### src/rtl/primogen_param.sv
// Ascending prime generator with go/load handshake and configurable result width.
// Primality is decided by trial division with odd divisors through a shift-subtract divider.
module primogen_param #(
  parameter int unsigned WIDTH = 16
) (
  input  logic             clk,
  input  logic             rst,
  input  logic             go,
  input  logic             load,
  input  logic [WIDTH-1:0] seed,
  output logic             ready,
  output logic             error,
  output logic [WIDTH-1:0] res
);

  localparam int unsigned CW = $clog2(WIDTH);
  localparam int unsigned SW = 2 * WIDTH + 2;

  localparam logic [WIDTH:0]   C_ONE   = (WIDTH + 1)'(1);
  localparam logic [WIDTH:0]   C_TWO   = (WIDTH + 1)'(2);
  localparam logic [WIDTH:0]   C_THREE = (WIDTH + 1)'(3);
  localparam logic [SW-1:0]    C_NINE  = SW'(9);
  localparam logic [SW-1:0]    C_FOUR  = SW'(4);
  localparam logic [CW-1:0]    C_LAST  = CW'(WIDTH - 1);

  typedef enum logic [2:0] {
    S_IDLE,
    S_CAND,
    S_DIV,
    S_TEST,
    S_DONE,
    S_ERRH
  } state_t;

  state_t           state_q, state_d;
  logic [WIDTH:0]   cand_q,  cand_d;
  logic [WIDTH:0]   div_q,   div_d;
  logic [SW-1:0]    sq_q,    sq_d;
  logic [WIDTH:0]   rem_q,   rem_d;
  logic [WIDTH-1:0] dvd_q,   dvd_d;
  logic [CW-1:0]    cnt_q,   cnt_d;
  logic [WIDTH-1:0] res_q,   res_d;
  logic             err_q,   err_d;

  logic [WIDTH:0]   rem_sh;
  logic             q_bit;
  logic [SW-1:0]    sq_step;

  always_ff @(posedge clk or negedge rst) begin
    if (!rst) begin
      state_q <= S_IDLE;
      cand_q  <= '0;
      div_q   <= '0;
      sq_q    <= '0;
      rem_q   <= '0;
      dvd_q   <= '0;
      cnt_q   <= '0;
      res_q   <= '0;
      err_q   <= 1'b0;
    end else begin
      state_q <= state_d;
      cand_q  <= cand_d;
      div_q   <= div_d;
      sq_q    <= sq_d;
      rem_q   <= rem_d;
      dvd_q   <= dvd_d;
      cnt_q   <= cnt_d;
      res_q   <= res_d;
      err_q   <= err_d;
    end
  end

  always_comb begin
    state_d = state_q;
    cand_d  = cand_q;
    div_d   = div_q;
    sq_d    = sq_q;
    rem_d   = rem_q;
    dvd_d   = dvd_q;
    cnt_d   = cnt_q;
    res_d   = res_q;
    err_d   = err_q;

    rem_sh  = {rem_q[WIDTH-1:0], dvd_q[WIDTH-1]};
    q_bit   = (rem_sh >= div_q);
    // (d+2)^2 = d^2 + 4d + 4: the next odd divisor's square, used both as the
    // stop test and as the updated square, so no multiplier is needed.
    sq_step = sq_q + (SW'(div_q) << 2) + C_FOUR;

    case (state_q)
      S_IDLE: begin
        if (load) begin
          cand_d  = (seed < WIDTH'(2)) ? C_TWO : {1'b0, seed};
          state_d = S_CAND;
        end else if (go) begin
          if (err_q) begin
            state_d = S_ERRH;
          end else begin
            cand_d  = ({1'b0, res_q} + C_ONE < C_TWO) ? C_TWO : {1'b0, res_q} + C_ONE;
            state_d = S_CAND;
          end
        end
      end

      S_CAND: begin
        // All increments land here first, so the overflow check lives in one place.
        if (cand_q[WIDTH]) begin
          err_d   = 1'b1;
          state_d = S_IDLE;
        end else if (cand_q == C_TWO || cand_q == C_THREE) begin
          state_d = S_DONE;
        end else if (!cand_q[0]) begin
          cand_d = cand_q + C_ONE;
        end else begin
          div_d   = C_THREE;
          sq_d    = C_NINE;
          rem_d   = '0;
          dvd_d   = cand_q[WIDTH-1:0];
          cnt_d   = '0;
          state_d = S_DIV;
        end
      end

      S_DIV: begin
        rem_d = q_bit ? (rem_sh - div_q) : rem_sh;
        dvd_d = {dvd_q[WIDTH-2:0], q_bit};
        cnt_d = cnt_q + CW'(1);
        if (cnt_q == C_LAST) begin
          state_d = S_TEST;
        end
      end

      S_TEST: begin
        if (rem_q == '0) begin
          cand_d  = cand_q + C_TWO;
          state_d = S_CAND;
        end else if (sq_step > SW'(cand_q)) begin
          state_d = S_DONE;
        end else begin
          div_d   = div_q + C_TWO;
          sq_d    = sq_step;
          rem_d   = '0;
          dvd_d   = cand_q[WIDTH-1:0];
          cnt_d   = '0;
          state_d = S_DIV;
        end
      end

      S_DONE: begin
        res_d   = cand_q[WIDTH-1:0];
        err_d   = 1'b0;
        state_d = S_IDLE;
      end

      S_ERRH: begin
        state_d = S_IDLE;
      end

      default: begin
        state_d = S_IDLE;
      end
    endcase
  end

  assign ready = (state_q == S_IDLE);
  assign error = err_q;
  assign res   = res_q;

endmodule

### config.mk
export PLATFORM = asap7
export DESIGN_NAME = primogen_param
export DESIGN_NICKNAME = d
export VERILOG_FILES = /design/src/rtl/primogen_param.sv
export SDC_FILE = /design/constraint.sdc
export NUM_CORES = 1
export LEC_CHECK = 0
export BUFFER_PORTS_ARGS = -buffer_cell BUFx2_ASAP7_75t_R
export CORE_MARGIN = 1
export CORE_UTILIZATION = 31
export CORNER = BC
export DETAILED_ROUTE_END_ITERATION = 10
export HOLD_SLACK_MARGIN = 8.0
export PLACE_DENSITY_LB_ADDON = 0.15
export SKIP_LAST_GASP = 1
export SLEW_MARGIN = 20
export SYNTH_ARGS = -nofsm -noshare
export SYNTH_HDL_FRONTEND = slang
export SYNTH_SLANG_ARGS = --single-unit
### constraint.sdc
# times in ps, capacitances in fF
create_clock -name clk -period 700 [get_ports clk]
set_input_delay 70 -clock clk [delete_from_list [all_inputs] [get_ports clk]]
set_output_delay 70 -clock clk [all_outputs]
set_load 0.5 [all_outputs]
==> results of run 1 <==
## cell type report
| class | count | share of cell area, % |
|---|---|---|
| tie | 123 | 3.02 |
| sequential | 123 | 26.2 |
| timing repair buffer | 45 | 1.95 |
| inverter | 105 | 2.59 |
| tap | 170 | 2.78 |
| clock inverter | 13 | 0.654 |
| clock buffer | 18 | 3.02 |
| multi-input combinational | 948 | 59.8 |
## cell families (layout without fill, tap and decap cells)
group,Yosys count,after routing,synth area share (%)
adder cells (fa/ha/maj),23,23,2.13
AND/OR/NAND/NOR,450,450,25.5
other,1,123,0.0265
buffers and inverters,199,181,7.27
flip-flops,123,123,28.2
AO/OA/AOI/OAI,376,376,27.2
XOR/XNOR,99,99,9.61
## flip-flops by register name (all words and copies together), names as in the netlist
signal and cells:
state_q 3, rem_q 17, cnt_q 4, cand_q 17, sq_q 32, error 1, div_q 17, res 16
dvd_q 16
## worst min-delay path, delay by kind of cell
kind	cells	cell delay (ps)
AOI/OAI and AO/OA	2	29
buffers and inverters	1	13
## cells in the final DEF (no fill, tap or decap), types with 22 or more instances in the layout
| master | instances |
|---|---|
| DFFASRHQNx1 | 123 |
| TIEHIx1 | 123 |
| AO21x1 | 105 |
| INVx1 | 104 |
| AND2x2 | 82 |
| OR3x1 | 82 |
| XNOR2x2 | 75 |
| NAND2x1 | 60 |
| AND3x1 | 53 |
| NOR2x1 | 46 |
| OA211x2 | 46 |
| OA21x2 | 46 |
| OAI21x1 | 44 |
| BUFx2 | 37 |
| OR2x2 | 33 |
| AOI21x1 | 28 |
| AND4x1 | 26 |
| OR4x1 | 25 |
| XOR2x2 | 23 |
| AO32x1 | 22 |
## power by group through the flow
stage                     sequential, µW  combinational, µW  clock, µW
after CTS                            503               1420        387
after global routing                 512               1480        398
final                                503               1420        382
after floorplan                      426               1350          0
after global placement               507               1420          0
after detailed placement             507               1420          0
## worst paths after layout
check / from / end / cells past startpoint
min: go / state_q[0] / 3
max in group asynchronous: rst / div_q[0] / 2
max: div_q[1] / rem_q[11] / 21
min in group asynchronous: rst / res[8] / 1
max reg2reg: div_q[1] / rem_q[11] / 21
min reg2reg: dvd_q[10] / dvd_q[10] / 1
## per-layer routing
layer / share of wire [%] / wire (µm) / vias up
M1: - / - / 4593
M2: 44 / 1860 / 7447
M3: 48 / 2030 / 527
M4: 5.8 / 245 / 66
M5: 2.1 / 89 / 0
M6: 0 / 0 / 0
M7: 0 / 0 / -
## cell usage after synthesis (all sizes together) (8+ instances only)
master | count | area (µm²)
NOR2 | 46 | 4.02
OA21 | 46 | 4.69
AND5 | 13 | 1.69
XNOR2 | 76 | 12.2
AND3 | 53 | 4.64
MAJ | 16 | 2.10
AO211 | 9 | 2.10
OA211 | 46 | 5.37
AO32 | 22 | 2.57
DFFASRHQN | 123 | 46.6
NAND2 | 61 | 5.39
OAI22 | 19 | 2.77
OR4 | 25 | 2.55
BUF | 94 | 7.41
AO221 | 8 | 1.17
INV | 105 | 4.61
AND4 | 26 | 2.65
OR2 | 33 | 2.89
OR5 | 15 | 1.75
AOI21 | 28 | 3.27
OR3 | 82 | 7.17
XOR2 | 23 | 3.69
AND2 | 82 | 7.17
OAI21 | 44 | 5.13
AO21 | 105 | 9.19
NAND3 | 8 | 1.28
AOI211 | 18 | 3.15
## stage by stage
| step | std cells | setup slack, ps | util [%] | instance area [µm²] |
|---|---|---|---|---|
| after floorplan | 1393 | 187 | - | 171 |
| after global placement | 1514 | 146 | 32.4 | 172 |
| after detailed placement | 1514 | 139 | 32.4 | 172 |
| after CTS | 1545 | 129 | 33.7 | 178 |
| after global routing | 1545 | 107 | 33.7 | 178 |
| final | 1545 | 130 | 33.7 | 178 |
==> results.yml, run 1 <==
cells_and_area:
  register_area_um2: 46.6
  num-nets-final: 1390
  multi_input_area_um2: 107
  layout-drive-gt1-share_pct: 31.2
  diodes: 0
  layout-area-overhead-vs-synth_pct: 7.80
  fill_cells: 2538
critical_path:
  crit_chain: "INVx1, FAx1, INVx1, FAx1, FAx1, INVx1, MAJx2, MAJx2, MAJx2, AOI221x1, OR4x1, OA211x2, OR3x1, MAJx2, MAJx2, FAx1, BUFx3, INVx1, OR5x1, XNOR2x2, OAI22x1"
  cp_common_cell: "MAJx2"
  startpoint_type: "flip-flop"
  cp.arrival_ps: 615
  worstPathMaxFanout: 19
  cpMaxStageDelayCell: "DFFASRHQNx1"
  required_ps: 745
  cpLargestDelayFamily: "adder cells"
  criticalPathCategory: "flip-flop to flip-flop"
  cp-end-kind: "flip-flop"
  rrSetupSlack_ps: 130
  cp.buffers_inverters: 5
  cpPeakStageDelay_ps: 67
clock_tree:
  clock_latency_ps: 72
  cts_hold_buf: 0
  cts_setup_buffers: 0
  cts.clk_slew.worst_paths_ps: 10
  cts_buffers: 17
  cts.root.buffer_cell: "BUFx8"
  h-tree-depth: 4
  cts_resized: 0
  clock-sinks: 123
  cts_tree: "done"
  cts_buffer_depth: 2
power_and_ir_drop:
  p_switching_uw: 1030
  power_uw: 2300
  p_leak_uw: 0.101
  p_seq_share_pct: 21.8
  p_int_uw: 1270
  power.share.clock_pct: 16.6
  p_per_area_mw_per_mm2: 12900
  p_comb_share_pct: 61.6
  peakVddDrop_mv: 3.64
  p_sw_share_pct: 44.6
placement:
  portBuffers: 37
  hpwl_mm: 3.05
  gp_congestion: 0.577
drt:
  drtIter0Drc: 335
  drtAntennaViolNets: 0
  vias: 12633
  wl_per_cell_um: 2.74
  drc: 0
  vias_per_cell: 8.18
  drtPass1Iterations: 5
  routed_wirelength_mm: 4.23
sta:
  finalHoldWorstSlack_ps: 30.1
  hold_violations: 0
  min_period_over_period_pct: 81.5
  fmax_mhz: 1750
  fin_tns_setup_ps: 0
  tightest_slew_ps: 203
  drv_slew: 0
  setup_viol: 0
  grt_setup_unrepaired: "false"
  fin_crit_ps: 570
  slew_headroom_pct: 36.6
  finalClockSkew_ps: 17.7
hold_path:
  hp-class: "primary input to flip-flop"
synth:
  synth_ff_type: "DFFASRHQNx1"
  yosysWarnings: 1
  ys_seq_elements: 123
  syn_area_um2: 165
  yosysUniqueCellTypes: 46
  async_flop_share_pct: 100
  ys_seq_area_share_pct: 28.2
  syn_area_per_cell_um2: 0.130
  syn_inst: 1271
grt:
  busiest_layer: "M2"
  m3_usage_pct: 15.5
  grt_overflow_total: 0
  m2_usage_pct: 20.0
  track_usage_pct: 8.11
  grt_pass1_wl_mm: 6.41
  grt_max_degree: 70
  grt.m4_usage_pct: 2.18
  grt_pass1_vias: 11178
floorplan:
  dieWidth_um: 25.1
  ios: 38
  die_h_um: 25.1
  die_area_um2: 630
  start_util_pct: 31.2
  core_area_um2: 529
  rows: 85
run_status:
  outcome: "completed"
run:
  cap_violations: 0
(Power assumes the default switching activity.)
==> run 2: changes to the inputs <==
--- a/config.mk
+++ b/config.mk
@@ -5,6 +5,7 @@
 export SDC_FILE = /design/constraint.sdc
 export NUM_CORES = 1
 export LEC_CHECK = 0
+export ABC_AREA = 1
 export BUFFER_PORTS_ARGS = -buffer_cell BUFx2_ASAP7_75t_R
 export CORE_MARGIN = 1
 export CORE_UTILIZATION = 31
==> constraint.sdc (replaced) <==
# times in ps, capacitances in fF
create_clock -name clk -period 520 [get_ports clk]
set_input_delay 52 -clock clk [delete_from_list [all_inputs] [get_ports clk]]
set_output_delay 52 -clock clk [all_outputs]
set_load 0.5 [all_outputs]
==> run 2 against run 1 <==
Non-clock buffer count is 10 higher. Hold slack got worse by 14 ps. Flip-flop and latch count stayed put. Largest cell class unchanged. Critical path depth is 2 lower. Power increased by 13%. Utilization up 0.62 points. Largest power group unchanged. Synthesized area up 5.1%. Critical endpoint is now rem_q[0]. Fmax is 17% higher. Synthesized cell count up 15%.
==> results.yml, run 2 <==
hold_path:
  hp-class: "primary input to flip-flop"
drt:
  vias: 12158
  vias_per_cell: 6.83
  wl_per_cell_um: 2.27
  drtIter0Drc: 173
  drtAntennaViolNets: 0
  drc: 0
  routed_wirelength_mm: 4.03
  drtPass1Iterations: 3
synth:
  syn_area_um2: 174
  synth.largest_area_cell: "DFFASRHQNx1"
  yosysMostFrequentCell: "NAND2x1"
  synth_ff_type: "DFFASRHQNx1"
  async_flop_share_pct: 100
  synth_commonest_cells: "220 x NAND2x1, 204 x INVx1, 185 x NOR2x1"
  syn_area_per_cell_um2: 0.119
  syn_inst: 1459
  synth_area_leaders: "DFFASRHQNx1 27%, NAND2x1 11%, NOR2x1 9.3%"
  synth_top_area_share_pct: 26.8
  yosysWarnings: 1
  ys_seq_elements: 123
  yosysUniqueCellTypes: 40
  ys_seq_area_share_pct: 26.8
critical_path:
  rrSetupSlack_ps: 33
  criticalPathCategory: "flip-flop to flip-flop"
  rr_worst_depth: 19
  worstPathMaxFanout: 13
  startpoint_type: "flip-flop"
  required_ps: 563
  critical_path_depth: 19
  cpLargestDelayFamily: "compound AO/OA/AOI/OAI gates"
  cp-end-kind: "flip-flop"
  cp_common_cell: "FAx1"
  cpPeakStageDelay_ps: 59
  crit_chain: "NOR2x1, FAx1, INVx1, FAx1, FAx1, OA22x2, AO22x1, OR2x2, AO22x1, OAI21x1, AOI221x1, OAI21x1, NAND2x1, AO22x1, FAx1, INVx1, OA21x2, OR4x1, OAI21x1"
  cp.arrival_ps: 530
  cpMaxStageDelayCell: "DFFASRHQNx1"
  r2r-start: "div_q[0]"
  endpoint: "rem_q[0]"
  cp.buffers_inverters: 2
  r2r_end: "rem_q[0]"
  cp-startpoint: "div_q[0]"
sta:
  grt_setup_unrepaired: "false"
  fin_tns_setup_ps: 0
  hold_violations: 0
  tightest_slew_ps: 234
  fmax_mhz: 2050
  drv_slew: 0
  finalHoldWorstSlack_ps: 15.7
  slew_headroom_pct: 26.9
  min_period_over_period_pct: 93.7
  setup_viol: 0
  fin_crit_ps: 487
  finalClockSkew_ps: 22.6
placement:
  portBuffers: 37
  hpwl_mm: 3.12
  place_area_um2: 183
  gp_congestion: 0.561
clock_tree:
  cts_setup_buffers: 0
  cts.clk_slew.worst_paths_ps: 11
  h-tree-depth: 4
  clock_latency_ps: 77
  cts_tree: "done"
  cts_resized: 0
  cts.root.buffer_cell: "BUFx8"
  clock-sinks: 123
  cts_buffer_depth: 2
  cts_buffers: 17
power_and_ir_drop:
  p_per_area_mw_per_mm2: 13600
  power_uw: 2600
  p_leak_uw: 0.108
  peakVddDrop_mv: 3.52
cells_and_area:
  largest_register_ffs: 32
  num-nets-final: 1620
  layout-area-overhead-vs-synth_pct: 9.64
  mostFrequentLayoutCells: "220 x NAND2x1, 204 x INVx1, 185 x NOR2x1"
  layout_commonest_cell: "NAND2x1"
  layout-drive-gt1-share_pct: 18.9
  largest-register: "sq_q"
  diodes: 0
  fin_area_um2: 191
floorplan:
  core_area_um2: 556
  dieWidth_um: 25.7
  die_area_um2: 659
  die_h_um: 25.7
  rows: 87
  ios: 38
  start_util_pct: 31.3
grt:
  grt_pass1_vias: 11227
  track_usage_pct: 7.53
  grt_overflow_total: 0
  grt_pass1_wl_mm: 6.21
  grt_max_degree: 65
run_status:
  outcome: "completed"
run:
  cap_violations: 0
[run 2: changes by cell type in the layout (fill, tap and decap cells not counted), sizes merged, moves of 53 or more]
cell,previous run,this run
INV,118,218
NAND2,61,244
NOR2,46,193
OAI21,44,136
OR3,82,1
XNOR2,76,23
XOR2,23,77
[run 2: worst min path at each step]
stage / start / endpoint / slack, ps / depth (start not counted)
floorplan: rst / cand_q[0] / 35 / 0
global placement: cnt_q[2] / cnt_q[2] / 38 / 1
detailed placement: cnt_q[2] / cnt_q[2] / 38 / 1
CTS: seed[0] / cand_q[0] / 16 / 5
global route: seed[12] / cand_q[12] / 13 / 3
finish: seed[0] / cand_q[0] / 16 / 5
[run 2: tightest hold or removal path, cell delays in order]
cell and delay [ps]:
BUFx2 10, INVx1 6, NOR2x1 9, OAI21x1 12
AOI22x1 7
[run 2: power by group]
group          total [µW]  internal, µW  switching (µW)  leakage, µW
Combinational        1480           635             841       0.0876
Sequential            561           418             143       0.0131
Clock                 559           362             197      0.00695
Total                2600          1410            1180        0.108
[run 2: cells by family (layout without fill, tap and decap cells)]
logic type,count (synthesis),after routing,synth area share [%]
AND/OR/NAND/NOR,580,580,31.1
AO/OA/AOI/OAI,374,374,23.2
buffers and inverters,270,295,8.45
flip-flops,123,123,26.8
XOR/XNOR,100,100,9.26
adder cells (fa/ha/maj),11,11,1.12
other,1,123,0.0252
[run 2: layout make-up]
class                           count  area [µm²]
Tap cell                          174        5.07
Clock inverter                     11        1.20
Sequential cell                   123        46.6
Fill cell                        2849         365
Multi-Input combinational cell   1065         112
Clock buffer                       21        6.18
Tie cell                          123        5.38
Timing Repair Buffer               55        4.49
Inverter                          208        9.16
[run 2: through the flow]
stage,worst slack (ps),utilization [%],cells
after floorplan,71.6,-,1581
after global placement,40.7,33.0,1746
after detailed placement,38.5,33.0,1746
after CTS,35.3,34.3,1779
after global routing,17.5,34.3,1780
final,32.8,34.3,1780
[run 2: repair_timing]
| action | in CTS | in global routing |
|---|---|---|
| setup endpoints to repair | 0 | 0 |
| hold buffers | 1 | 1 |
| endpoints found under the hold margin | 1 | 2 |
[run 2: metal layers]
| layer | wire (µm) | vias to the layer above | global-route usage, % |
|---|---|---|---|
| M1 | - | 4799 | - |
| M2 | 1810 | 6991 | 18.0 |
| M3 | 2010 | 330 | 15.2 |
| M4 | 154 | 38 | 1.64 |
| M5 | 61 | 0 | 1.72 |
| M6 | 0 | 0 | 0 |
| M7 | 0 | - | 0 |
==> run 3: changes to the inputs <==
==> constraint.sdc (replaced) <==
# times in ps, capacitances in fF
create_clock -name clk -period 520 [get_ports clk]
set_input_delay 78 -clock clk [delete_from_list [all_inputs] [get_ports clk]]
set_output_delay 78 -clock clk [all_outputs]
set_load 0.5 [all_outputs]
==> run 3 against run 2 <==
First-iteration DRC count shrank 36%. Via count decreased by 0.17%. Count of clock-buffer cells in the layout rose by 4. Power down 0.36%. Cell area fell by 0.21%. Cell count decreased by 0.28%. Die area did not move. Combinational power is essentially flat. Clock power fell by 1%. Setup slack got worse by 3.0 ps. Non-clock buffer count fell by 2. Wire length is 0.97% lower. Largest cell class unchanged. Highest routed layer unchanged.
==> results.yml, run 3 (synthesized netlist as in run 2, its figures left out) <==
drt:
  wl_per_cell_um: 2.25
  routed_wirelength_mm: 4.00
  vias_per_cell: 6.84
  drc: 0
  drtPass1Iterations: 3
  drtAntennaViolNets: 0
  drtIter0Drc: 110
  vias: 12137
clock_tree:
  clock_latency_ps: 63
  cts_resized: 0
  cts_buffer_depth: 2
  cts.clk_slew.worst_paths_ps: 9
  cts_hold_buf: 0
  cts_setup_buffers: 0
  cts_buffers: 17
  cts_tree: "done"
  cts.root.buffer_cell: "BUFx8"
  h-tree-depth: 4
  clock-sinks: 123
hold_path:
  hp-class: "primary input to asynchronous set/reset pin"
sta:
  grt_setup_unrepaired: "false"
  fmax_mhz: 2040
  drv_slew: 0
  finalHoldWorstSlack_ps: 19.0
  tightest_slew_ps: 227
  min_period_over_period_pct: 94.3
  hold_violations: 0
  slew_headroom_pct: 29.2
  setup_viol: 0
  finalClockSkew_ps: 5.58
  fin_tns_setup_ps: 0
  fin_crit_ps: 490
run_status:
  outcome: "completed"
power_and_ir_drop:
  power_uw: 2590
  p_per_area_mw_per_mm2: 13600
  p_leak_uw: 0.107
  peakVddDrop_mv: 3.82
critical_path:
  criticalPathCategory: "flip-flop to flip-flop"
  cp-end-kind: "flip-flop"
  crit_chain: "XOR2x2, NAND2x1, INVx1, FAx1, INVx1, OAI21x1, OAI21x1, NAND2x2, NAND2x2, XOR2x2, NAND2x2, NAND2x1, NOR2x2, NAND2x2, NOR2x1, NAND2x1, NOR2x1, OAI21x1, AOI21x1, BUFx6f, OAI21x1"
  worstPathMaxFanout: 38
  required_ps: 564
  startpoint_type: "flip-flop"
  r2r-start: "div_q[1]"
  cp.arrival_ps: 534
  cpLargestDelayFamily: "simple AND/OR/NAND/NOR gates"
  cpPeakStageDelay_ps: 55
  cpMaxStageDelayCell: "DFFASRHQNx1"
  cp-startpoint: "div_q[1]"
  cp.buffers_inverters: 3
floorplan:
  dieWidth_um: 25.7
  die_area_um2: 659
  ios: 38
  rows: 87
  core_area_um2: 556
  die_h_um: 25.7
  start_util_pct: 31.3
grt:
  grt_max_degree: 73
  grt_pass1_vias: 11242
  grt_overflow_total: 0
  grt_pass1_wl_mm: 6.23
  track_usage_pct: 7.55
cells_and_area:
  layout_commonest_cell: "NAND2x1"
  num-nets-final: 1618
  fill_cells: 2807
  largest-register: "sq_q"
  diodes: 0
  layout-area-overhead-vs-synth_pct: 9.40
  multi_input_area_um2: 112
  mostFrequentLayoutCells: "220 x NAND2x1, 204 x INVx1, 185 x NOR2x1"
  layout-drive-gt1-share_pct: 18.7
  register_area_um2: 46.6
  largest_register_ffs: 32
placement:
  hpwl_mm: 3.12
  gp_congestion: 0.562
  portBuffers: 37
run:
  cap_violations: 0
run 3: cell type report:
cell class / count / area share (%)
Multi-Input combinational cell: 1065 / 59.1
Sequential cell: 123 / 24.5
Inverter: 208 / 4.81
Clock buffer: 25 / 3.56
Tie cell: 123 / 2.83
Tap cell: 174 / 2.67
Timing Repair Buffer: 53 / 2.28
Clock inverter: 4 / 0.176
run 3: where the power goes:
group          switching, µW  total (µW)  internal (µW)
combinational            839        1470            634
sequential               144         562            418
clock                    177         551            374
total                   1160        2590           1430
run 3: worst reg2reg max path: cells and delay by family, from the launching register on:
family,cells,stage delay (ps)
and+or+nand+nor,10,127
buffers and inverters,3,55
xor gates and xnor gates,2,70
adders and majority gates,1,22
AOI/OAI and AO/OA,5,144
DFF,1,55
run 3: per-stage QoR:
step	util (%)	setup WS, ps	cell area [µm²]	std cells
2_1_floorplan	-	71.6	179	1581
3_3_place_gp	33.0	41.4	183	1746
3_5_place_dp	33.0	38.9	183	1746
4_1_cts	34.2	36.2	190	1775
5_1_grt	34.2	18.2	190	1775
6_report	34.2	29.8	190	1775
run 3: path summary, 6_finish.rpt:
kind,end,slack (ps),cells after the start
max,rem_q[13],30,21
min,res[6],19,1
max reg2reg,rem_q[13],30,21
min reg2reg,cnt_q[2],38,1
max in group asynchronous,div_q[11],382,2
min in group clk,cnt_q[2],38,1
run 3: per-layer routing:
layer / wire (µm) / vias up / share of wire (%) / GRT usage (%)
M1: - / 4793 / - / -
M3: 1990 / 334 / 50 / 15.2
M5: 53 / 0 / 1.3 / 1.62
M4: 180 / 37 / 4.5 / 1.80
M6: 0 / 0 / 0 / 0
M7: 0 / - / 0 / 0
M2: 1770 / 6973 / 44 / 18.0
